--- config.mk ---
export PLATFORM = ihp-sg13g2
export DESIGN_NAME = execute_writeback_stage
export DESIGN_NICKNAME = d
export VERILOG_FILES = /design/src/rtl/execute_writeback_stage.sv
export SDC_FILE = /design/constraint.sdc
export NUM_CORES = 2
export LEC_CHECK = 0
export CAP_MARGIN = 20
export CORE_AREA = 18 18 765 768
export CTS_CLUSTER_DIAMETER = 30
export DETAILED_ROUTE_END_ITERATION = 10
export DIE_AREA = 0 0 783 786
export DONT_BUFFER_PORTS = 1
export PLACE_DENSITY_LB_ADDON = 0.05
export SYNTH_ARGS = -nofsm -noshare
export SYNTH_HDL_FRONTEND = slang
export SYNTH_SLANG_ARGS = --single-unit
--- constraint.sdc ---
create_clock -name clk -period 3.44 [get_ports clk]
set_input_delay 0.688 -clock clk [delete_from_list [all_inputs] [get_ports clk]]
set_output_delay 0.688 -clock clk [all_outputs]
set_load 0.005 [all_outputs]
--- src/rtl/execute_writeback_stage.sv ---
// ---------------------------------------------------------------------------
// execute_writeback_stage
//
// Third pipeline stage. Executes the instruction presented by the registered
// decode outputs: single-cycle ALU ops, a multi-cycle shift-add multiply and
// LOAD/STORE against an internal data memory. It produces the register-file
// writeback strobe/data and a stall back to fetch/decode.
//
// Ports
//   clk        rising-edge clock
//   rst        asynchronous active-low reset
//   opcode     decoded opcode (4'b0000 = NOP / bubble)
//   destReg    destination register index
//   srcVal1    operand 1 (data to store for STORE)
//   srcVal2    operand 2
//   memAddr    LOAD/STORE word address
//   used1/2    operand 1/2 is stale (producer still in flight)
//   stall      hold fetch/decode this cycle (combinational)
//   wbEn       one-cycle register-file write strobe
//   wbReg      writeback register index (holds when wbEn=0)
//   wbVal      writeback data (holds when wbEn=0)
//   zeroFlag   last ALU/MUL result was zero
//   carryFlag  carry/borrow of last ADD/SUB/INC/DEC
//   busy       multiplier is running
// ---------------------------------------------------------------------------
module execute_writeback_stage #(
  parameter int DMEM_DEPTH = 256,
  parameter int MUL_CYCLES = 16
) (
  input  logic        clk,
  input  logic        rst,
  input  logic [3:0]  opcode,
  input  logic [3:0]  destReg,
  input  logic [15:0] srcVal1,
  input  logic [15:0] srcVal2,
  input  logic [7:0]  memAddr,
  input  logic        used1,
  input  logic        used2,
  output logic        stall,
  output logic        wbEn,
  output logic [3:0]  wbReg,
  output logic [15:0] wbVal,
  output logic        zeroFlag,
  output logic        carryFlag,
  output logic        busy
);

  localparam int CNT_W = (MUL_CYCLES > 1) ? $clog2(MUL_CYCLES) : 1;
  localparam logic [CNT_W-1:0] CNT_LAST = CNT_W'(MUL_CYCLES - 1);

  localparam logic [3:0] OP_ADD   = 4'b0001;
  localparam logic [3:0] OP_SUB   = 4'b0010;
  localparam logic [3:0] OP_AND   = 4'b0011;
  localparam logic [3:0] OP_OR    = 4'b0100;
  localparam logic [3:0] OP_XOR   = 4'b0101;
  localparam logic [3:0] OP_NOT   = 4'b0110;
  localparam logic [3:0] OP_SLL   = 4'b0111;
  localparam logic [3:0] OP_SRL   = 4'b1000;
  localparam logic [3:0] OP_SLT   = 4'b1001;
  localparam logic [3:0] OP_MUL   = 4'b1010;
  localparam logic [3:0] OP_INC   = 4'b1100;
  localparam logic [3:0] OP_DEC   = 4'b1101;
  localparam logic [3:0] OP_LOAD  = 4'b1110;
  localparam logic [3:0] OP_STORE = 4'b1111;

  typedef enum logic {IDLE, MUL_BUSY} state_t;

  state_t            state_q, state_d;
  logic [CNT_W-1:0]  cnt_q, cnt_d;
  logic [15:0]       mcand_q, mcand_d;
  logic [15:0]       mplier_q, mplier_d;
  logic [15:0]       acc_q, acc_d;
  logic [3:0]        mul_reg_q, mul_reg_d;
  logic              wb_en_q, wb_en_d;
  logic [3:0]        wb_reg_q, wb_reg_d;
  logic [15:0]       wb_val_q, wb_val_d;
  logic              zero_q, zero_d;
  logic              carry_q, carry_d;

  logic [15:0] dmem [DMEM_DEPTH];
  logic [15:0] mem_rdata;
  logic        mem_we;

  logic        reads1, reads2, hazard;
  logic [16:0] add17, inc17;
  logic [15:0] alu_r, mul_step;
  logic        alu_wr, alu_cw, alu_c, stall_c;

  // Operand-usage table: which source operands each opcode actually reads.
  always_comb begin
    reads1 = 1'b0;
    reads2 = 1'b0;
    case (opcode)
      OP_ADD, OP_SUB, OP_AND, OP_OR, OP_XOR,
      OP_SLL, OP_SRL, OP_SLT, OP_MUL: begin
        reads1 = 1'b1;
        reads2 = 1'b1;
      end
      OP_NOT, OP_INC, OP_DEC, OP_STORE: reads1 = 1'b1;
      default: ;
    endcase
  end

  assign hazard    = (used1 && reads1) || (used2 && reads2);
  assign add17     = {1'b0, srcVal1} + {1'b0, srcVal2};
  assign inc17     = {1'b0, srcVal1} + 17'd1;
  assign mem_rdata = dmem[memAddr];

  always_comb begin
    state_d   = state_q;
    cnt_d     = cnt_q;
    mcand_d   = mcand_q;
    mplier_d  = mplier_q;
    acc_d     = acc_q;
    mul_reg_d = mul_reg_q;
    wb_en_d   = 1'b0;
    wb_reg_d  = wb_reg_q;
    wb_val_d  = wb_val_q;
    zero_d    = zero_q;
    carry_d   = carry_q;
    mem_we    = 1'b0;
    stall_c   = 1'b0;
    alu_r     = 16'd0;
    alu_wr    = 1'b0;
    alu_cw    = 1'b0;
    alu_c     = 1'b0;
    mul_step  = 16'd0;
    case (state_q)
      IDLE: begin
        if (hazard) begin
          stall_c = 1'b1;
        end else begin
          case (opcode)
            OP_ADD: begin alu_r = add17[15:0]; alu_c = add17[16]; alu_cw = 1'b1; alu_wr = 1'b1; end
            OP_SUB: begin alu_r = srcVal1 - srcVal2; alu_c = srcVal1 < srcVal2; alu_cw = 1'b1; alu_wr = 1'b1; end
            OP_AND: begin alu_r = srcVal1 & srcVal2; alu_wr = 1'b1; end
            OP_OR:  begin alu_r = srcVal1 | srcVal2; alu_wr = 1'b1; end
            OP_XOR: begin alu_r = srcVal1 ^ srcVal2; alu_wr = 1'b1; end
            OP_NOT: begin alu_r = ~srcVal1; alu_wr = 1'b1; end
            OP_SLL: begin alu_r = srcVal1 << srcVal2[3:0]; alu_wr = 1'b1; end
            OP_SRL: begin alu_r = srcVal1 >> srcVal2[3:0]; alu_wr = 1'b1; end
            OP_SLT: begin alu_r = {15'd0, srcVal1 < srcVal2}; alu_wr = 1'b1; end
            OP_INC: begin alu_r = inc17[15:0]; alu_c = inc17[16]; alu_cw = 1'b1; alu_wr = 1'b1; end
            OP_DEC: begin alu_r = srcVal1 - 16'd1; alu_c = (srcVal1 == 16'd0); alu_cw = 1'b1; alu_wr = 1'b1; end
            OP_MUL: begin
              // Hold decode in the accept cycle; operands are latched here.
              state_d   = MUL_BUSY;
              cnt_d     = '0;
              acc_d     = 16'd0;
              mcand_d   = srcVal1;
              mplier_d  = srcVal2;
              mul_reg_d = destReg;
              stall_c   = 1'b1;
            end
            OP_LOAD: begin
              wb_en_d  = 1'b1;
              wb_reg_d = destReg;
              wb_val_d = mem_rdata;
            end
            OP_STORE: mem_we = 1'b1;
            default: ;
          endcase
          if (alu_wr) begin
            wb_en_d  = 1'b1;
            wb_reg_d = destReg;
            wb_val_d = alu_r;
            zero_d   = (alu_r == 16'd0);
          end
          if (alu_cw) carry_d = alu_c;
        end
      end
      MUL_BUSY: begin
        // One multiplier bit per cycle; only the low 16 product bits are kept.
        mul_step = mplier_q[0] ? mcand_q : 16'd0;
        acc_d    = acc_q + mul_step;
        mcand_d  = mcand_q << 1;
        mplier_d = mplier_q >> 1;
        cnt_d    = cnt_q + 1'b1;
        if (cnt_q == CNT_LAST) begin
          // Stall drops in the final cycle so decode advances on the same
          // edge that retires the product, and the MUL is not re-accepted.
          wb_en_d  = 1'b1;
          wb_reg_d = mul_reg_q;
          wb_val_d = acc_d;
          zero_d   = (acc_d == 16'd0);
          state_d  = IDLE;
        end else begin
          stall_c = 1'b1;
        end
      end
      default: state_d = IDLE;
    endcase
  end

  always_ff @(posedge clk or negedge rst) begin
    if (!rst) begin
      state_q   <= IDLE;
      cnt_q     <= '0;
      mcand_q   <= 16'd0;
      mplier_q  <= 16'd0;
      acc_q     <= 16'd0;
      mul_reg_q <= 4'd0;
      wb_en_q   <= 1'b0;
      wb_reg_q  <= 4'd0;
      wb_val_q  <= 16'd0;
      zero_q    <= 1'b0;
      carry_q   <= 1'b0;
    end else begin
      state_q   <= state_d;
      cnt_q     <= cnt_d;
      mcand_q   <= mcand_d;
      mplier_q  <= mplier_d;
      acc_q     <= acc_d;
      mul_reg_q <= mul_reg_d;
      wb_en_q   <= wb_en_d;
      wb_reg_q  <= wb_reg_d;
      wb_val_q  <= wb_val_d;
      zero_q    <= zero_d;
      carry_q   <= carry_d;
    end
  end

  // Data memory is deliberately outside the reset domain: contents survive reset.
  always_ff @(posedge clk) begin
    if (mem_we) dmem[memAddr] <= srcVal1;
  end

  assign stall     = stall_c;
  assign wbEn      = wb_en_q;
  assign wbReg     = wb_reg_q;
  assign wbVal     = wb_val_q;
  assign zeroFlag  = zero_q;
  assign carryFlag = carry_q;
  assign busy      = (state_q == MUL_BUSY);

endmodule

; Word level (Yosys, flattened, before mapping)
; Memories as Yosys holds them, arrays and structs flattened.
; Index checks and enable logic that the tools add are counted.
[totals]
ramBits = 4096
out_inout_bits = 25
n_memories = 1
input_bits = 52
regBits = 80
elab_cells = 117
[memory_table]
columns = name, words, word_bits, read_ports, rd_clocked_by_memory_dff, wr, line
row1 = dmem, 256, 16, 1, 0, 1, 80  ; logic [15:0] dmem [DMEM_DEPTH];
[op_classes]
n_eq_ne = 20
n_addsub = 6
shift = 2
n_mux = 55
n_bitwise = 6
reduce_logical = 15
n_lt_le_gt_ge = 1
[ops]
columns = cell, n
row1 = 2-to-1 mux 16 bit, 13
row2 = case mux 16 bit (11 select lines), 1
row3 = case mux 16 bit (2 select lines), 4
row4 = zero test 16 bit, 3
row5 = equality test 4 bit (second input constant), 8
row6 = 2-to-1 mux 1 bit, 24
row7 = 2-to-1 mux 4 bit, 6
row8 = adder 16 x 1 -> 17 bit (second input constant), 1
row9 = adder 16 x 16 -> 17 bit, 1
row10 = adder 16 bit, 1
row11 = bitwise AND 16 bit, 1
row12 = equality test 4 x 3 -> 1 bit (second input constant), 4
row13 = less-than comparator 16 bit, 1
row14 = NOT 16 bit, 1
row15 = OR 16 bit, 1
row16 = case mux 4 bit (2 select lines), 2
row17 = << shifter 16 x 4 -> 16 bit, 1
row18 = right shift 16 x 4 -> 16 bit, 1
row19 = subtractor 16 x 1 -> 16 bit (second input constant), 1
row20 = subtractor 16 bit, 1
row21 = XOR 16 bit, 1
row22 = OR reduction 13 bit, 1
row23 = AND reduction 3 bit, 4
row24 = OR reduction 11 bit, 1
row25 = other kinds (14), 22

; Logic depth before layout (Yosys ltp)
[logic_depth]
word_depth = 11
ltp_mapped = 17
ltp_nobuf = 11

; Least setup slack after synthesis
; No wires, ideal clock.
[synth_timing]
kind = input to register
startpoint = in memAddr[0]
endpoint = reg wb_val_q[13] (netlist: wbVal[13])
arrival_time_ps = 2449
path_buffers = 5
stages = 12
t_required_ps = 3315
setup_slack_ps = 866
path_cell_list = buf_2 -> buf_8 -> buf_2 -> buf_2 -> buf_2 -> mux4_1 -> mux4_1 -> nand2_1 -> nand4_1 -> or3_1 -> a221oi_1 -> a21oi_1
[synth_between]
elab_chain_len = 5
[synth_rtl]
columns = element, line
row1 = start: declaration, 36  ; input logic [7:0] memAddr,
row2 = memory (256 x 16 bit), --
row3 = 2-to-1 mux 16 bit, 133  ; case (opcode)
row4 = 2-to-1 mux 16 bit, 163  ; if (alu_wr) begin
row5 = 2-to-1 mux 16 bit, 130  ; if (hazard) begin
row6 = case mux 16 bit (2 select lines), 128  ; case (state_q)
row7 = end signal: assignment, 217  ; wb_val_q <= wb_val_d;
row8 = end: declaration, 76  ; logic [15:0] wb_val_q, wb_val_d;
; No other way between the ends. The select of a mux whose other input is x is not followed.
; A chain may end at the register's enable or synchronous reset.

; Worst setup path in the final report
[layout_timing]
startpoint = in memAddr[2]
endpoint = reg wb_val_q[12] (netlist: wbVal[12])
; Same word-level chain as after synthesis.

==> results by group <==
Layout
  – Net count, final: 19819
  – Most frequent cells in the layout: 4176 x dfrbpq_1, 4096 x tiehi, 3789 x mux2_1
  – Area of the multi-input gates: 139000 um2
  – Area growth from synthesis to layout: 35.0%
  – FF+latch area: 205000 um2
  – Most common cell after layout, fill and taps aside: dfrbpq_1
  – # fillers: 13397
  – Share of post-route cells with drive strength above 1: 16.7%
  – Finished Core Util: 87.3%

Drt
  – DRT iter0 DRCs: 13226
  – Post-DR wirelength/cell: 47.8 um
  – Metal2 Wirelength: 498 mm
  – Wire length on Metal4: 83.7 mm
  – Routed Antenna Nets: 0
  – Drt first pass iters: 5
  – Via count: 142995
  – Vias per cell: 6.92
  – Metal3 wire length: 400 mm
  – Drc violations: 0
  – Final WL: 988 mm

Synth
  – Synth Flop Type: dfrbpq_1
  – Synthesized cell area: 361000 um2
  – Synthesis-stage register bit count: 4176
  – Mux share of post-synthesis cell area: 32.7%
  – Seq/Total Area, Yosys: 56.6%
  – Mean post-synth cell area: 27.1 um2
  – Main combinational cell family by area after synthesis: multiplexers
  – Simple-gate portion of the synthesized area: 3.13%
  – Yosys warns: 1
  – Cells after Synth: 13321
  – XOR/XNOR share of the synthesized area: 0.257%
  – Synth unique cells: 41
  – Compound-Gate Fraction of Synth Area: 2.44%

Clocking
  – H-tree depth: 8
  – CTS Buf Count: 1399
  – Hold buffer count at cts: 0
  – Worst-Skew Late Latency: 0.57 ns
  – Clock buffer depth: 5
  – Clk sink count: 4176
  – Clk slew on worst S/H paths: 0.02 ns
  – CTS tree: built
  – Root Driver: buf_16

GRT
  – Total global-route track usage: 19.3%
  – Largest net degree at the start of global routing: 203
  – Most used routing layer: Metal2
  – GR Layer Usage Metal4: 2.67%
  – Aggregate global routing overflow: 0
  – Metal3 GRT Util: 29.0%
  – Initial antenna violation count: 23
  – GR Layer Usage Metal2: 47.2%
  – Vias in the first global route: 142276
  – First-pass GRT wire length: 1340 mm

Placed design
  – I/O Buffers: 0
  – Post-DP HPWL: 619 mm
  – Pre-CTS setup slack: -2.10 ns
  – Routability cong.: 0.520

Critical path
  – Worst EP required: 3.88 ns
  – WP data arrival: 4.02 ns
  – Critical path type: primary input to flip-flop
  – Crit Path Max Fanout: 45
  – Setup crit end kind: flip-flop
  – Worst Setup Start Kind: primary input

Timing
  – Period utilization: 104%
  – F_max: 280 MHz
  – Unrepaired setup endpoints after global routing: true
  – Period minus WS final: 3.57 ns
  – # setup viols final: 6
  – Clock Skew: 0.0207 ns
  – Max-slew violation count: 0
  – Max-fanout violation count: 7
  – Final hold violations: 0
  – Post-route setup slack: -0.132 ns
  – TNS Setup: -0.433 ns
  – Least-Margin Pin Slew: 1.03 ns
  – Slew headroom: 58.9%

Status
  – Outcome: finished, violations left
  – Violated checks: fanout limit, setup timing

Power and ir drop
  – PD cells: 344 nW/um2
  – Leak Pwr: 9840 nW
  – VDD IR max: 0.0105 V

Flow run
  – Max Cap Viol: 0

Floorplanning
  – Die Wd: 783 um
  – Boundary pin count: 77
  – Die Footprint: 615000 um2
  – Core footprint: 559000 um2
  – Tapcells: 0
  – Initial Util: 64.7%
  – Standard-cell rows: 198
  – Die H: 786 um

Worst hold path
  – Worst min path class: primary input to asynchronous set/reset pin
## layer usage
layer   vias to the layer above  share of wire (%)
Metal3                     7713                 41
Metal2                    71378                 50
Metal5                        -               0.56
Metal4                      282                8.5
Metal1                    63622                  -
## report_power, final
part	internal, mW	switching, mW
clock	70.0	25.2
sequential	66.6	0.341
combinational	2.72	3.26
total	139	28.8
## registers in the layout (all words and copies together), names as in the netlist
register and count:
acc_q 16, busy 1, carryFlag 1, cnt_q 4
dmem 4096, mcand_q 16, mplier_q 16, mul_reg_q 4
wbEn 1, wbReg 4, wbVal 16, zeroFlag 1
## logic make-up (layout without fill, tap and decap cells)
| kind of cell | after synthesis | count (layout) |
|---|---|---|
| xor+xnor | 64 | 64 |
| other cells | 1 | 4137 |
| flops | 4176 | 4176 |
| buf+inv | 1703 | 4919 |
| mux | 5085 | 5085 |
| simple gates | 1391 | 1391 |
| compound gates | 901 | 901 |
## path summary, 6_finish.rpt
path,start,endpoint,slack (ns),depth (start not counted)
worst max register to register,acc_q[0],wbVal[15],0.71,12
worst min register to register,dmem[85][6],dmem[85][6],0.28,2
worst max-delay path,memAddr[2],wbVal[12],-0.13,15
worst min-delay path,rst,mul_reg_q[1],0.23,0
max in group asynchronous,rst,wbVal[12],3.15,0
min in group clk,destReg[1],mul_reg_q[1],0.26,1
## through the flow
stage	instances	total power [mW]	hold slack (ns)	area (um2)
global route	20635	170	0.0164	488000
finish	20673	168	0.229	488000
detailed placement	18328	72.8	0.276	407000
floorplan	17416	71.6	0.262	391000
CTS	20597	166	0.0580	487000
global placement	17964	72.6	0.270	405000
## repair_timing
action                                   CTS  global route
pin swaps                                 23            49
endpoints found under the setup margin  2636          1218
gates resized for setup                  149           100
setup buffers                              7            37
## cells in the mapped netlist (all sizes together), types with 56 or more instances
master,count,share of area [%]
dfrbpq,4176,57
nor2,380,0.76
nand2b,75,0.19
o21ai,542,1.4
and2,56,0.14
inv,56,0.088
buf,1647,4.8
nand3,58,0.15
mux2,3791,19
mux4,1294,14
nor3,59,0.15
a22oi,161,0.48
nand2,582,1.2
a21oi,133,0.35
## worst max-delay path: stages
cell     delay, ns
buf_8         0.08
buf_2         0.20
buf_8         0.13
buf_1         0.17
buf_2         0.29
buf_4         0.26
buf_2         0.26
mux4_1        0.34
buf_4         0.11
a22oi_1       0.32
buf_8         0.18
nand4_1       0.32
o21ai_1       0.36
nand3_1       0.14
mux2_1        0.13
## layout make-up
cell class	count	area share, %
Antenna cell	41	0.0457
Clock buffer	1720	15.3
Clock inverter	546	0.766
Inverter	56	0.0658
Multi-Input combinational cell	7441	28.5
Sequential cell	4176	41.9
Tie cell	4096	6.09
Timing Repair Buffer	2597	7.25
No activity file was read; power rests on OpenSTA's default activity.
